### src/rtl/calc_btn_pkg.sv
// Shared constants and FSM state type for the calculator button arbiter.
package calc_btn_pkg;

  localparam int N_BTN  = 5;
  localparam int CODE_W = 3;

  typedef enum logic [1:0] {
    ST_IDLE    = 2'd0,
    ST_ISSUE   = 2'd1,
    ST_HOLDOFF = 2'd2
  } arb_state_t;

endpackage

### src/rtl/btn_debounce.sv
// One button channel: 2-flop synchronizer, stable-count debounce, and a
// single-cycle pulse when the debounced level goes from released to pressed.
module btn_debounce #(
  parameter int DEBOUNCE_CYCLES = 1_000_000
) (
  input  logic clk,
  input  logic rst_n,
  input  logic i_btn,
  output logic o_rise
);

  localparam int                CNT_W    = $clog2(DEBOUNCE_CYCLES);
  localparam logic [CNT_W-1:0] CNT_LAST = CNT_W'(DEBOUNCE_CYCLES - 1);

  logic             r_sync1;
  logic             r_sync2;
  logic             r_deb;
  logic             r_deb_d;
  logic [CNT_W-1:0] r_cnt;

  // Bring the raw asynchronous level into the clk domain.
  always_ff @(posedge clk or negedge rst_n) begin
    if (!rst_n) begin
      r_sync1 <= 1'b0;
      r_sync2 <= 1'b0;
    end else begin
      r_sync1 <= i_btn;
      r_sync2 <= r_sync1;
    end
  end

  // Accept a new level only after it has differed for DEBOUNCE_CYCLES edges in a row.
  always_ff @(posedge clk or negedge rst_n) begin
    if (!rst_n) begin
      r_deb <= 1'b0;
      r_cnt <= '0;
    end else if (r_sync2 == r_deb) begin
      r_cnt <= '0;
    end else if (r_cnt == CNT_LAST) begin
      r_deb <= r_sync2;
      r_cnt <= '0;
    end else begin
      r_cnt <= r_cnt + 1'b1;
    end
  end

  // Delayed copy of the debounced level for press-edge detection.
  always_ff @(posedge clk or negedge rst_n) begin
    if (!rst_n) begin
      r_deb_d <= 1'b0;
    end else begin
      r_deb_d <= r_deb;
    end
  end

  assign o_rise = r_deb & ~r_deb_d;

endmodule

### src/rtl/btn_cmd_arbiter.sv
// Debounces N_BTN buttons, latches presses as pending requests and issues
// them one at a time to the calculator core with round-robin fairness and
// an idle holdoff after every accepted command.
module btn_cmd_arbiter #(
  parameter int N_BTN           = calc_btn_pkg::N_BTN,
  parameter int DEBOUNCE_CYCLES = 1_000_000,
  parameter int HOLDOFF_CYCLES  = 4
) (
  input  logic                            clk,
  input  logic                            rst_n,
  input  logic [N_BTN-1:0]                btn,
  input  logic                            cmd_ready,
  input  logic                            clr_overrun,
  output logic                            cmd_valid,
  output logic [calc_btn_pkg::CODE_W-1:0] cmd_code,
  output logic [N_BTN-1:0]                pending,
  output logic [N_BTN-1:0]                overrun
);

  import calc_btn_pkg::*;

  localparam int               HO_W    = (HOLDOFF_CYCLES > 1) ? $clog2(HOLDOFF_CYCLES) : 1;
  localparam logic [HO_W-1:0] HO_LAST = HO_W'(HOLDOFF_CYCLES - 1);

  arb_state_t        r_state, w_state_next;
  logic              r_cmd_valid, w_valid_next;
  logic [CODE_W-1:0] r_cmd_code, w_code_next;
  logic [CODE_W-1:0] r_last_grant, w_last_next;
  logic [HO_W-1:0]   r_ho_cnt, w_ho_next;
  logic              w_accept;

  logic [N_BTN-1:0]  w_rise;
  logic [N_BTN-1:0]  r_pending, w_pend_next;
  logic [N_BTN-1:0]  r_overrun, w_ovr_next;
  logic [N_BTN-1:0]  w_clr;

  logic [CODE_W-1:0] w_idx;
  logic [CODE_W-1:0] w_pick;
  logic              w_found;

  generate
    for (genvar gi = 0; gi < N_BTN; gi++) begin : g_chan
      btn_debounce #(
        .DEBOUNCE_CYCLES (DEBOUNCE_CYCLES)
      ) u_debounce (
        .clk    (clk),
        .rst_n  (rst_n),
        .i_btn  (btn[gi]),
        .o_rise (w_rise[gi])
      );

      // A press landing on the same edge as this channel's grant clear re-arms it.
      assign w_clr[gi]       = w_accept && (r_cmd_code == CODE_W'(gi));
      assign w_pend_next[gi] = w_rise[gi] | (r_pending[gi] & ~w_clr[gi]);
      assign w_ovr_next[gi]  = (w_rise[gi] & r_pending[gi] & ~w_clr[gi])
                             | (r_overrun[gi] & ~clr_overrun);
    end
  endgenerate

  // Round-robin pick: first pending channel after the last granted one.
  always_comb begin
    w_idx   = r_last_grant;
    w_pick  = '0;
    w_found = 1'b0;
    for (int k = 0; k < N_BTN; k++) begin
      w_idx = (w_idx == CODE_W'(N_BTN - 1)) ? '0 : w_idx + 1'b1;
      if (!w_found && r_pending[w_idx]) begin
        w_found = 1'b1;
        w_pick  = w_idx;
      end
    end
  end

  // Next-state and command outputs for the issue/handshake/holdoff sequence.
  always_comb begin
    w_state_next = r_state;
    w_valid_next = r_cmd_valid;
    w_code_next  = r_cmd_code;
    w_last_next  = r_last_grant;
    w_ho_next    = r_ho_cnt;
    w_accept     = 1'b0;
    case (r_state)
      ST_IDLE: begin
        if (|r_pending) begin
          w_code_next  = w_pick;
          w_valid_next = 1'b1;
          w_state_next = ST_ISSUE;
        end
      end
      ST_ISSUE: begin
        if (cmd_ready) begin
          w_accept     = 1'b1;
          w_last_next  = r_cmd_code;
          w_valid_next = 1'b0;
          w_ho_next    = '0;
          w_state_next = ST_HOLDOFF;
        end
      end
      ST_HOLDOFF: begin
        w_valid_next = 1'b0;
        if (r_ho_cnt == HO_LAST) begin
          w_ho_next    = '0;
          w_state_next = ST_IDLE;
        end else begin
          w_ho_next = r_ho_cnt + 1'b1;
        end
      end
      default: begin
        w_valid_next = 1'b0;
        w_state_next = ST_IDLE;
      end
    endcase
  end

  // FSM state, registered command outputs and grant history.
  always_ff @(posedge clk or negedge rst_n) begin
    if (!rst_n) begin
      r_state      <= ST_IDLE;
      r_cmd_valid  <= 1'b0;
      r_cmd_code   <= '0;
      r_last_grant <= CODE_W'(N_BTN - 1);
      r_ho_cnt     <= '0;
    end else begin
      r_state      <= w_state_next;
      r_cmd_valid  <= w_valid_next;
      r_cmd_code   <= w_code_next;
      r_last_grant <= w_last_next;
      r_ho_cnt     <= w_ho_next;
    end
  end

  // Per-channel request and sticky lost-press flags.
  always_ff @(posedge clk or negedge rst_n) begin
    if (!rst_n) begin
      r_pending <= '0;
      r_overrun <= '0;
    end else begin
      r_pending <= w_pend_next;
      r_overrun <= w_ovr_next;
    end
  end

  assign cmd_valid = r_cmd_valid;
  assign cmd_code  = r_cmd_code;
  assign pending   = r_pending;
  assign overrun   = r_overrun;

endmodule

### config.mk
export PLATFORM = ihp-sg13g2
export DESIGN_NAME = btn_cmd_arbiter
export DESIGN_NICKNAME = d
export VERILOG_FILES = /design/src/rtl/calc_btn_pkg.sv /design/src/rtl/btn_debounce.sv /design/src/rtl/btn_cmd_arbiter.sv
export SDC_FILE = /design/constraint.sdc
export NUM_CORES = 1
export LEC_CHECK = 0
export BUFFER_PORTS_ARGS = -buffer_cell sg13g2_buf_4
export CORE_UTILIZATION = 35
export CTS_CLUSTER_SIZE = 7
export DETAILED_ROUTE_END_ITERATION = 8
export MAX_ROUTING_LAYER = Metal4
export SYNTH_ARGS = -nofsm -noshare
export SYNTH_HDL_FRONTEND = slang
export SYNTH_SLANG_ARGS = --single-unit
### constraint.sdc
create_clock -name clk -period 1.6 [get_ports clk]
set_input_delay 0.32 -clock clk [delete_from_list [all_inputs] [get_ports clk]]
set_output_delay 0.32 -clock clk [all_outputs]
set_load 0.005 [all_outputs]
# [Word-level counts from Yosys, hierarchy flattened]
# Cells that the tools add are included.
# W data, S select, Z words.
[classes] order_cmp=5 add_sub_neg=11 shift=0 n_reduce_logical=27 n_eq_ne=25 div_mod_pow=0 n_mul=0 bitwise=51 mux=46
[op_table] op="$mux W20" n=10
[op_table] op="$add A20 B1 Y20 const B" n=5
[op_table] op="$eq A20 B20 Y1 const B" n=5
[op_table] op="$mux W3" n=10
[op_table] op="$and A1 B1 Y1" n=25
[op_table] op="$lt A3 B4 Y1 const B" n=5
[op_table] op="$eq A3 B3 Y1 const B" n=6
[op_table] op="$reduce_and A2 Y1" n=9
[op_table] op="$not A1 Y1" n=16
[op_table] op="$add A3 B1 Y3 const B" n=5
[op_table] op="$bmux W1 S3" n=5
[op_table] op="$mux W1" n=13
[op_table] op="$mux W2" n=5
[op_table] op="$or A1 B1 Y1" n=10
[op_table] op="$logic_and A1 B1 Y1" n=9
[op_table] op="$eq A3 B2 Y1 const B" n=2
[op_table] op="$ne A2 B2 Y1 const B" n=3
[op_table] op="$pmux W2 S3" n=1
[op_table] op="$eq A1 B1 Y1" n=5
[op_table] op="$reduce_or A5 Y1" n=1
[op_table] op="$eq A2 B2 Y1 const B" n=2
[op_table] op="$logic_not A1 Y1" n=4
[op_table] op="$pmux W2 S2" n=1
[op_table] op="$eq A3 B1 Y1 const B" n=1
[op_table] op="7 further kinds" n=7
[word_totals] ff_bits=141 elab_cells=197 out_inout_bits=14 mem_bits_ro=0 mem_count=0 in_bits=9 ramBits=0 latch_bits=0

# [Logic depth before layout (Yosys ltp)]
# Gate-level depths: netlist (run 1).
[logic_depth] word_depth=17 depth_mapped=10

# [Modules after synthesis]
# From an unflattened synthesis (run 1), not the netlist that was laid out.
[hier_totals] hier_cells=791 hier_area_um2=13544.2
[by_module_without_submodules] module="btn_debounce" cells_each=119 seq_area_each_um2=1175.7 area_per_inst_um2=2162.8 instances=5
[by_module_without_submodules] module="btn_cmd_arbiter" cells_each=196 seq_area_each_um2=1028.8 area_per_inst_um2=2730.3 instances=1

# [Worst setup path before layout (run 1)]
# No wires, ideal clock.
[synth_timing] kind="register to register" startpoint="register g_chan[4].u_debounce.r_cnt[0]" endpoint="register g_chan[4].u_debounce.r_cnt[19]" required_time_ns=1.479 t_arrival_ns=1.318 stages_incl_launch_ff=11 setup_ns=0.121 setup_slack_ns=0.160 n_path_buf=3 period_less_slack_ns=1.440 path_cell_list="dfrbpq_1 -> and4_1 -> buf_2 -> nand4_1 -> buf_1 -> nor3_2 -> and4_1 -> buf_2 -> nand4_1 -> xor2_1 -> nor2_1"
[synth_via] elab_chain_cells=3
[synth_rtl] element="start, declared" line="btn_debounce.sv:19" rtl="logic [CNT_W-1:0] r_cnt;"
[synth_rtl] element="start signal, assigned" line="btn_debounce.sv:43" rtl="r_cnt <= r_cnt + 1'b1;"
[synth_rtl] element="$add A20 B1 Y20 or $eq A20 B20 Y1 (tied branches)" line="btn_debounce.sv:43, btn_debounce.sv:39"
[synth_rtl] element="$mux W20 (*)" line="btn_debounce.sv:39" rtl="end else if (r_cnt == CNT_LAST) begin"
[synth_rtl] element="$mux W20 (*)" line="btn_debounce.sv:37" rtl="end else if (r_sync2 == r_deb) begin"
# Every way passes the cells marked *; elsewhere a longest branch is shown, timed or not.
# A chain may end at the register's enable or synchronous reset.

# [Final worst setup path (run 1)]
# Ends and elaborated chain as after synthesis.

==> reports/metrics.cfg, run 1 <==
[global_route]
grt_max_degree = 17
grt_pass1_vias = 5076
antenna_found_initial = 0
grt_overflow = 0
track_usage_pct = 6.888
grt_pass1_wl_um = 29780

[critical_path]
path_class = flip-flop to flip-flop
cp_slowest_cell = and4_1
crit_start = g_chan[4].u_debounce.r_cnt[0]$_DFF_PN0_
crit_chain = and4_1, nand4_1, nor3_2, and4_1, nand4_1, xor2_1, nor2_1
critPathMaxFanout = 5
start_kind = flip-flop
worst_ep_required_time_ns = 1.84
cp.arrival_ns = 1.70
crit_path_end_kind = flip-flop
crit_path_max_incr_delay_ns = 0.24
reg2reg_from = g_chan[4].u_debounce.r_cnt[0]$_DFF_PN0_

[floorplanning]
tap_cells = 0
die_w_um = 223.1
core_mm2 = 0.03476
die_area_mm2 = 0.04977
die_h_um = 223.1
initial_utilization_pct = 35.62
fp-row-count = 49
io_pins = 23

[sta]
setup_viol = 0
maxSlewHeadroom_pct = 88.03
worstMarginPinSlew_ns = 0.3001
rsz0062_at_grt = no
finClkSkew_ns = 0.003948
drv_slew = 0
hold_viol_final = 0
drv_fanout = 1
fin_setup_tns_ns = 0
min_period_over_period_pct = 90.83
final.min_clock_period_ns = 1.453
timing.fmax_mhz = 688.1

[worst_hold_path]
min_from = btn[4]
holdCritPathClass = input port to flip-flop

[route]
metal2Wirelength_um = 9539
via_per_inst = 6.004
wirelength_um = 17380
route.metal4.wl_um = 233
wl_metal3_um = 7607
drt-initial-drc-count = 218
ant_nets = 0
wl_per_cell_um = 21.86
drc = 0
vias = 4773
dr.pass1.iters = 4

[clocking]
cts_setup_buffers = 0
h-tree-depth = 5
clock_path_buffers = 3
tritoncts = done
clkLatencyLatePin_ns = 0.37
cts_resized = 0
cts_inserted_buffers = 49
clock_sinks = 141
root_buffer = buf_8
cts_hold_buf = 0
clk_pin_slew_ns = 0.02

[synth]
synth_ff_type = dfrbpq_1
syn_nets = 700
ys_top_cells_by_count = 141 x dfrbpq_1, 128 x nor2_1, 57 x xnor2_1
synth-seq-cells = 141
synth_area_mm2 = 0.01238
yosysMostFrequentCell = dfrbpq_1
synth.top_cell.area_share_pct = 55.79
synth_cells = 691
ys_seq_area_share_pct = 55.79
yosys_warnings = 1
yosysTopAreaCell = dfrbpq_1
postSynthAreaPerCell_um2 = 17.92
synthTopCellsByArea = dfrbpq_1 56%, nor2_1 7.5%, xnor2_1 6.7%, xor2_1 5.0%, nand2_1 2.6%
synth.distinct_cells = 27

[placed_design]
io_buffers = 22
dp_hpwl_um = 12430
dpl-instance-area_mm2 = 0.01283
gp_congestion = 0.5615

[pwr]
p_int_mw = 8.764
vdd_ir_drop_max_mv = 11.51
p_leak_nw = 1360
power.density_mw_per_mm2 = 761.6
power.share.clock_pct = 38.4
p_sw_mw = 2.228
power_frac_seq_pct = 48.1
sw_frac_of_total_pct = 20.27
combPwrFrac_pct = 13.5

[finish]
drive_gt1_share_pct = 10.69
num-nets-final = 793
area_growth_pct = 16.59
diodes = 0
fillers = 2058
finalInstanceArea_mm2 = 0.01444

[run]
drv_cap = 0

[run_status]
status = complete, but fails checks
violations = fanout limit

## sequential cells by signal (all words and copies together) (netlist names)
signal / cells
g_chan.u_debounce.r_deb: 5
r_ho_cnt: 2
g_chan.u_debounce.r_cnt: 100
cmd_code: 3
overrun: 5
pending: 5
r_last_grant: 3
r_state: 2
cmd_valid: 1
g_chan.u_debounce.r_sync2: 5
g_chan.u_debounce.r_sync1: 5
g_chan.u_debounce.r_deb_d: 5
## through the flow
step / std cells / utilization (%) / setup WS, ns / hold slack (ns) / total power, mW
after floorplan: 691 / - / 0.1601 / 0.1836 / 6.263
after global placement: 730 / 36.91 / 0.1369 / 0.1841 / 6.795
after detailed placement: 730 / 36.91 / 0.08803 / 0.1842 / 6.802
after CTS: 792 / 41.44 / 0.06743 / 0.01493 / 11.05
after global routing: 795 / 41.53 / 0.01444 / 0.002742 / 11.43
final: 795 / 41.53 / 0.1467 / 0.04203 / 10.99
## critical path: cells and delay by family, from the launching register on
family        cells  cell delay [ns]
simple gates      6             0.99
flops             1             0.22
xor+xnor          1             0.12
## placed cells by master, fill, tap and decap left out, types with 31 or more instances in the layout
master	synthesis	final
buf_8	0	33
nand3_1	31	31
buf_1	29	47
nand2_1	45	45
nor2_1	128	128
dfrbpq_1	141	141
inv_1	28	41
xor2_1	43	43
xnor2_1	57	57
## final timing paths
path                                                            endpoint  slack, ns  cells after the start
worst min-delay path              g_chan[4].u_debounce.r_sync1$_DFF_PN0_       0.04                      1
worst max-delay path            g_chan[4].u_debounce.r_cnt[19]$_DFF_PN0_       0.15                      7
worst max register to register  g_chan[4].u_debounce.r_cnt[19]$_DFF_PN0_       0.15                      7
worst min register to register    g_chan[3].u_debounce.r_sync2$_DFF_PN0_       0.19                      0
max in group asynchronous                           pending[2]$_DFF_PN0_       0.91                      3
min in group asynchronous         g_chan[4].u_debounce.r_sync1$_DFF_PN0_       0.26                      2
## cells by family after synthesis
family | Yosys count | share of synthesized area, %
muxes | 14 | 2.213
and+or+nand+nor | 325 | 22.96
DFF | 141 | 55.79
xor gates and xnor gates | 100 | 11.72
buffers and inverters | 62 | 3.297
AOI/OAI and AO/OA | 49 | 4.013
## layer usage
metal	global-route usage, %	part of all wire, %
Metal5	-	0
Metal4	0.07960	1.3
Metal3	7.892	44
Metal2	12.43	55
## layout make-up
class                      count  area [µm²]  share of cell area [%]
sequential                   141        6907                   47.85
multi-input combinational    488        5066                   35.09
clock inverter                13       70.76                  0.4902
timing repair buffer          76       734.8                   5.090
inverter                      28       152.4                   1.056
clock buffer                  49        1504                   10.42
## power by group through the flow
stage	clock (mW)	combinational (mW)	sequential, mW
2_1_floorplan	0	1.04	5.22
3_3_place_gp	0	1.47	5.32
3_5_place_dp	0	1.48	5.33
4_1_cts	4.27	1.49	5.29
5_1_grt	4.46	1.65	5.32
6_report	4.22	1.49	5.29
No activity file was read; power rests on OpenSTA's default activity.
==> run 2, diff against run 1 <==
--- a/config.mk
+++ b/config.mk
@@ -12,4 +12,5 @@
 export MAX_ROUTING_LAYER = Metal4
 export SYNTH_ARGS = -nofsm -noshare
 export SYNTH_HDL_FRONTEND = slang
+export SYNTH_HIERARCHICAL = 1
 export SYNTH_SLANG_ARGS = --single-unit
==> run 2 against run 1 <==
  * The run still ends with fanout limit unresolved
  * Combinational power about the same
  * Worst setup slack lost 0.034 ns
  * Sequential share of layout area is 3.4 points lower
  * Global-route usage rose by 0.63 points
  * Register-to-register slack worse by 0.03 ns
  * Largest power group unchanged
  * Non-clock buffer count rose by 11
  * Highest routed layer unchanged
  * Synthesized cell count increased by 14%
==> reports/metrics.cfg, run 2 <==
[sta]
drv_slew = 0  ; unchanged
timing.fmax_mhz = 672.3  ; -2.3%
drv_fanout = 1  ; unchanged
finClkSkew_ns = 0.005308  ; +0.001361 ns
rsz0062_at_grt = no
worstMarginPinSlew_ns = 0.3711  ; +0.07103 ns
fin_setup_tns_ns = 0  ; unchanged
final.min_clock_period_ns = 1.487  ; +0.03421 ns
maxSlewHeadroom_pct = 85.20  ; -2.8 points
hold_viol_final = 0  ; unchanged
setup_viol = 0  ; unchanged
min_period_over_period_pct = 92.97  ; +2.1 points

[critical_path]
reg2reg_from = r_last_grant[0]$_DFFE_PN0P_
worst_ep_required_time_ns = 1.85  ; about the same
r2r.worst_path.cells = 8  ; +1
ff2ff_setup_slack_ns = 0.11  ; -0.03 ns
start_kind = flip-flop
r2r_end = cmd_code[1]$_DFFE_PN0P_
cp.arrival_ns = 1.74  ; +0.04 ns
critPathMaxFanout = 8  ; +3
crit_start = r_last_grant[0]$_DFFE_PN0P_
path_class = flip-flop to flip-flop
crit_path_end_kind = flip-flop

[run_status]
status = complete, but fails checks
violations = fanout limit

[finish]
area_growth_pct = 14.72
drive_gt1_share_pct = 9.330  ; -1.4 points
final_core_util_pct = 41.06  ; -0.47 points
largest_reg_flops = 100  ; unchanged
num-nets-final = 909  ; +15%
final_cell_mix = 141 x dfrbpq_1, 79 x nor2_1, 61 x inv_1, 57 x buf_1
diodes = 0  ; unchanged
final_common_cell = dfrbpq_1
top_register = g_chan.u_debounce/r_cnt

[floorplanning]
die_area_mm2 = 0.05369  ; +7.9%
initial_utilization_pct = 35.79  ; +0.17 points
die_h_um = 231.7  ; +3.9%
die_w_um = 231.7  ; +3.9%
core_mm2 = 0.03785  ; +8.9%
tap_cells = 0  ; unchanged
fp-row-count = 51  ; +4.1%
io_pins = 23  ; unchanged

[synth]
synth_compound_area_share_pct = 9.911  ; +5.9 points
ys_top_cells_by_count = 141 x dfrbpq_1, 79 x nor2_1, 50 x nand3_1, 50 x xnor2_1
synth.top_cell.area_share_pct = 51.00  ; -4.8 points
synth_area_mm2 = 0.01354  ; +9.4%
ys_seq_area_share_pct = 51.00  ; -4.8 points
synth_ff_type = dfrbpq_1
synthTopCellsByArea = dfrbpq_1 51%, xnor2_1 5.4%, nor2_1 4.2%, nand3_1 3.3%, o21ai_1 3.1%
yosys.area_share.simple_pct = 25.89  ; +2.9 points
synth.distinct_cells = 32  ; +19%
yosysMostFrequentCell = dfrbpq_1
yosysTopAreaCell = dfrbpq_1
synth-seq-cells = 141  ; unchanged
synth_comb_area_leader = simple AND/OR/NAND/NOR gates
synthMuxAreaShare_pct = 1.340  ; -0.87 points
postSynthAreaPerCell_um2 = 17.12  ; -4.4%
syn_nets = 800  ; +14%
yosys_warnings = 8  ; +7
synthXorXnorAreaFrac_pct = 6.966  ; -4.8 points
synth_cells = 791  ; +14%

[placed_design]
gp_congestion = 0.6011  ; +7.1%
dp_hpwl_um = 15370  ; +24%
io_buffers = 22  ; unchanged

[route]
wl_per_cell_um = 23.57  ; +7.8%
ant_nets = 0  ; unchanged
vias = 6063  ; +27%
via_per_inst = 6.655  ; +11%
drt-initial-drc-count = 289  ; +33%
wirelength_um = 21470  ; +24%
dr.pass1.iters = 5  ; +1
drc = 0  ; unchanged

[worst_hold_path]
min_from = btn[2]
whs_path_depth = 1  ; unchanged
holdCritPathClass = input port to flip-flop
holdPathEnd = g_chan[2].u_debounce/r_sync1$_DFF_PN0_

[pwr]
power_frac_seq_pct = 47.7  ; -0.4 points
sw_frac_of_total_pct = 20.58  ; +0.31 points
p_int_mw = 8.649  ; -1.3%
power.density_mw_per_mm2 = 700.9  ; -8.0%
combPwrFrac_pct = 13.5  ; about the same
p_sw_mw = 2.241  ; +0.58%
vdd_ir_drop_max_mv = 10.43  ; -9.4%
p_leak_nw = 1476  ; +8.5%
power.share.clock_pct = 38.9  ; +0.5 points

[clocking]
clock_sinks = 141  ; unchanged
tritoncts = done
clk_pin_slew_ns = 0.02  ; about the same
h-tree-depth = 5  ; unchanged
cts_inserted_buffers = 49  ; unchanged
clkLatencyLatePin_ns = 0.37  ; about the same
cts_setup_buffers = 0  ; unchanged
clock_path_buffers = 3  ; unchanged
root_buffer = buf_8

[run]
drv_cap = 0  ; unchanged

[global_route]
track_usage_pct = 7.521  ; +0.63 points
antenna_found_initial = 0  ; unchanged
grt_max_degree = 17  ; unchanged
grt_pass1_vias = 6078  ; +20%
grt_pass1_wl_um = 35870  ; +20%
grt_overflow = 0  ; unchanged

[run 2: cell count changes in the layout (fill, tap and decap cells not counted), moves of 11 or more]
cell,previous run,this run
nor2_1,128,79
xor2_1,43,15
o21ai_1,20,47
nor4_1,15,36
a221oi_1,5,25
inv_1,41,61
nand3_1,31,50
nor3_1,8,27
and2_1,11,26
a21o_1,4,18
nand2b_1,24,12
nand3b_1,4,16
a21oi_1,14,25
[run 2: how the worst max path moves through the flow]
| stage | slack, ns | endpoint | cells past startpoint |
|---|---|---|---|
| floorplan | 0.28 | cmd_code[0]$_DFFE_PN0P_ | 8 |
| global placement | 0.16 | cmd_code[0]$_DFFE_PN0P_ | 8 |
| detailed placement | 0.15 | cmd_code[0]$_DFFE_PN0P_ | 8 |
| CTS | 0.14 | cmd_code[0]$_DFFE_PN0P_ | 8 |
| global route | 0.03 | cmd_code[1]$_DFFE_PN0P_ | 8 |
| finish | 0.11 | cmd_code[1]$_DFFE_PN0P_ | 8 |
[run 2: timing repair]
item | CTS | global route
gates resized for setup | 0 | 0
hold buffers | 0 | 2
hold endpoints to repair | 0 | 2
[run 2: layer usage]
metal / global-route usage (%) / share of wire (%) / routed length, µm / up-vias
Metal1: - / - / - / 3151
Metal2: 13.59 / 52 / 11140 / 2763
Metal3: 8.502 / 45 / 9569 / 149
Metal4: 0.1864 / 3.5 / 758 / 0
Metal5: - / 0 / 0 / -
[run 2: critical path: stages, from the launching register on]
cell      delay [ns]
dfrbpq_1        0.26
buf_1           0.13
nand2_1         0.10
a21o_1          0.14
a221oi_1        0.30
a221oi_1        0.15
a21o_1          0.15
a22oi_1         0.09
o21ai_1         0.06
[run 2: final cells by class]
type | count | area, µm²
Clock inverter | 13 | 70.76
Fill cell | 2295 | 22310
Inverter | 48 | 261.3
Clock buffer | 49 | 1504
Timing Repair Buffer | 87 | 820.1
Sequential cell | 141 | 6907
Multi-Input combinational cell | 573 | 5975
[run 2: stage by stage]
step	total power [mW]	worst slack, ns	cells	cell area, µm²	hold slack, ns
floorplan	6.262	0.2811	791	13540	0.1836
global placement	6.662	0.1583	847	13930	0.1844
detailed placement	6.662	0.1466	847	13930	0.1842
CTS	10.93	0.1431	909	15510	0.01367
global route	11.31	0.02533	911	15540	0.0001736
finish	10.89	0.1125	911	15540	0.04186
[run 2: power by group through the flow]
stage                     logic, mW  clock network [mW]  registers, mW
after floorplan                1.09                   0           5.18
after CTS                      1.44                4.30           5.19
after global placement         1.43                   0           5.23
after detailed placement       1.43                   0           5.23
final                          1.47                4.23           5.19
after global routing           1.62                4.48           5.22
[run 2: cell families after synthesis]
family                 count (synthesis)
AND/OR/NAND/NOR                      374
flip-flops                           141
AO/OA/AOI/OAI                        124
buffers and inverters                 77
XOR/XNOR                              65
multiplexers                          10
==> run 3, diff against run 2 <==
--- a/config.mk
+++ b/config.mk
@@ -6,9 +6,11 @@
 export NUM_CORES = 1
 export LEC_CHECK = 0
 export BUFFER_PORTS_ARGS = -buffer_cell sg13g2_buf_4
+export CORE_MARGIN = 17
 export CORE_UTILIZATION = 35
 export CTS_CLUSTER_SIZE = 7
 export DETAILED_ROUTE_END_ITERATION = 8
+export GPL_TIMING_DRIVEN = 1
 export MAX_ROUTING_LAYER = Metal4
 export SYNTH_ARGS = -nofsm -noshare
 export SYNTH_HDL_FRONTEND = slang
==> run 3 against run 2 <==
  * The flow still finishes with violations (fanout limit)
  * Sequential power barely moved
  * Combinational power grew 3%
  * Core utilization grew 0.22 points
  * Total power is 0.76% higher
  * Largest power group unchanged
==> reports/metrics.cfg, run 3 (synthesized netlist as in run 2, its figures left out) <==
[run_status]
status = complete, but fails checks
violations = fanout limit

[route]
drt-initial-drc-count = 283  ; -2.1%
via_per_inst = 6.617  ; -0.57%
ant_nets = 0  ; unchanged
drc = 0  ; unchanged
dr.pass1.iters = 5  ; unchanged
vias = 6088  ; +0.41%
wirelength_um = 21490  ; about the same
wl_per_cell_um = 23.35  ; -0.90%

[sta]
drv_slew = 0  ; unchanged
min_period_over_period_pct = 91.78  ; -1.2 points
worstMarginPinSlew_ns = 0.3640  ; -0.007071 ns
timing.fmax_mhz = 680.9  ; +1.3%
setup_viol = 0  ; unchanged
finClkSkew_ns = 0.02190  ; +0.01659 ns
drv_fanout = 1  ; unchanged
fin_setup_tns_ns = 0  ; unchanged
fin_hold_ws_ns = 0.03966  ; -0.002200 ns
final.min_clock_period_ns = 1.469  ; -0.01895 ns
setup_ws_ns = 0.1315  ; +0.01895 ns
hold_viol_final = 0  ; unchanged
maxSlewHeadroom_pct = 85.48  ; +0.28 points
rsz0062_at_grt = yes

[global_route]
metal3_usage_pct = 8.732  ; +0.23 points
track_usage_pct = 7.536  ; +0.015 points
busiest_layer = Metal2
grt_pass1_vias = 6143  ; +1.1%
grt_pass1_wl_um = 35790  ; -0.22%
grt_overflow = 0  ; unchanged
antenna_found_initial = 0  ; unchanged
use_metal4_pct = 0.09755  ; -0.089 points
grt_max_degree = 17  ; unchanged
gr-usage-metal2_pct = 13.44  ; -0.16 points

[placed_design]
dp_hpwl_um = 15270  ; -0.63%
dpl-instance-area_mm2 = 0.01395  ; +0.13%
io_buffers = 22  ; unchanged
dp_cells = 849  ; +0.24%
gp_congestion = 0.5906  ; -1.7%
place_worst_setup_slack_ns = 0.06045  ; -0.08613 ns

[clocking]
clock_sinks = 141  ; unchanged
root_buffer = buf_8
clk_pin_slew_ns = 0.02  ; about the same
clkLatencyLatePin_ns = 0.38  ; about the same
clock_path_buffers = 3  ; unchanged
h-tree-depth = 5  ; unchanged
tritoncts = done
cts_inserted_buffers = 49  ; unchanged

[finish]
largest_reg_flops = 100  ; unchanged
drive_gt1_share_pct = 9.457  ; +0.13 points
finalInstanceArea_mm2 = 0.01562  ; +0.54%
final_cell_mix = 140 x dfrbpq_1, 79 x nor2_1, 64 x buf_1, 61 x inv_1
diodes = 0  ; unchanged
area_growth_pct = 15.34
top_register = g_chan.u_debounce/r_cnt
fillers = 2281  ; -0.61%
num-nets-final = 918  ; +0.99%
final_core_util_pct = 41.28  ; +0.22 points
stdcell_count = 920  ; +0.99%
final_common_cell = dfrbpq_1

[worst_hold_path]
holdCritPathClass = input port to flip-flop
min_from = btn[1]

[floorplanning]
die_area_mm2 = 0.05323  ; -0.86%
initial_utilization_pct = 35.79  ; unchanged
die_h_um = 230.7  ; -0.43%
die_w_um = 230.7  ; -0.43%
io_pins = 23  ; unchanged
core_mm2 = 0.03785  ; unchanged
tap_cells = 0  ; unchanged
fp-row-count = 51  ; unchanged

[pwr]
power.density_mw_per_mm2 = 702.5  ; +0.22%
p_leak_nw = 1476  ; about the same
vdd_ir_drop_max_mv = 17.53  ; +68%
power_mw = 10.97  ; +0.76%

[critical_path]
ff2ff_setup_slack_ns = 0.13  ; +0.02 ns
r2r_end = cmd_code[0]$_DFFE_PN0P_
worst_ep_required_time_ns = 1.84  ; about the same
crit_start = r_last_grant[0]$_DFFE_PN0P_
crit_end = cmd_code[0]$_DFFE_PN0P_
crit_path_end_kind = flip-flop
cp_slowest_cell = dfrbpq_2
crit_path_max_incr_delay_ns = 0.23  ; -0.07 ns
start_kind = flip-flop
reg2reg_from = r_last_grant[0]$_DFFE_PN0P_
crit_chain = buf_2, nand2_1, a21o_1, a221oi_1, mux2_1, a221oi_1, nor4_1, or3_1
critPathMaxFanout = 8  ; unchanged
path_class = flip-flop to flip-flop
r2r.worst_path.cells = 8  ; unchanged
cp_common_cell = a221oi_1
cp.arrival_ns = 1.71  ; -0.03 ns

[run]
drv_cap = 0  ; unchanged

[run 3: power by group]
part | switching (mW) | internal, mW | total, mW
combinational | 0.845 | 0.676 | 1.52
clock | 1.28 | 2.99 | 4.27
sequential | 0.155 | 5.03 | 5.19
total | 2.28 | 8.69 | 11.0
[run 3: layer usage]
metal	wire, µm	share of wire (%)
Metal2	11250	52
Metal3	9551	44
Metal4	682	3.2
Metal5	0	0
[run 3: how the worst min path moves through the flow]
stage / to / slack, ns / depth (start not counted)
after floorplan: g_chan[0].u_debounce/r_sync2$_DFF_PN0_ / 0.18 / 0
after global placement: g_chan[1].u_debounce/r_sync2$_DFF_PN0_ / 0.18 / 0
after detailed placement: g_chan[1].u_debounce/r_sync2$_DFF_PN0_ / 0.18 / 0
after CTS: g_chan[0].u_debounce/r_sync1$_DFF_PN0_ / 0.01 / 1
after global routing: g_chan[1].u_debounce/r_sync1$_DFF_PN0_ / 0.01 / 1
final: g_chan[1].u_debounce/r_sync1$_DFF_PN0_ / 0.04 / 1
[run 3: critical path: cells and delay by family, from the launching register on]
kind                   cells  cell delay (ns)
DFF                        1             0.23
muxes                      1             0.20
buffers and inverters      1             0.13
and+or+nand+nor            3             0.32
AOI/OAI and AO/OA          3             0.44
[run 3: cell type report]
class                   instances  area, µm²  share of cell area [%]
clock buffers                  49       1504                   9.628
repair buffers                 96      901.8                   5.772
inverters                      48      261.3                   1.672
multi-input cells             573       5975                   38.25
clock inverters                13      70.76                  0.4530
flip-flops and latches        141       6909                   44.23
[run 3: timing repair]
item / CTS / global route
endpoints found under the setup margin: 0 / 3
setup buffers: 0 / 6
hold buffers: 0 / 3
hold endpoints to repair: 0 / 3
gates resized for setup: 0 / 2
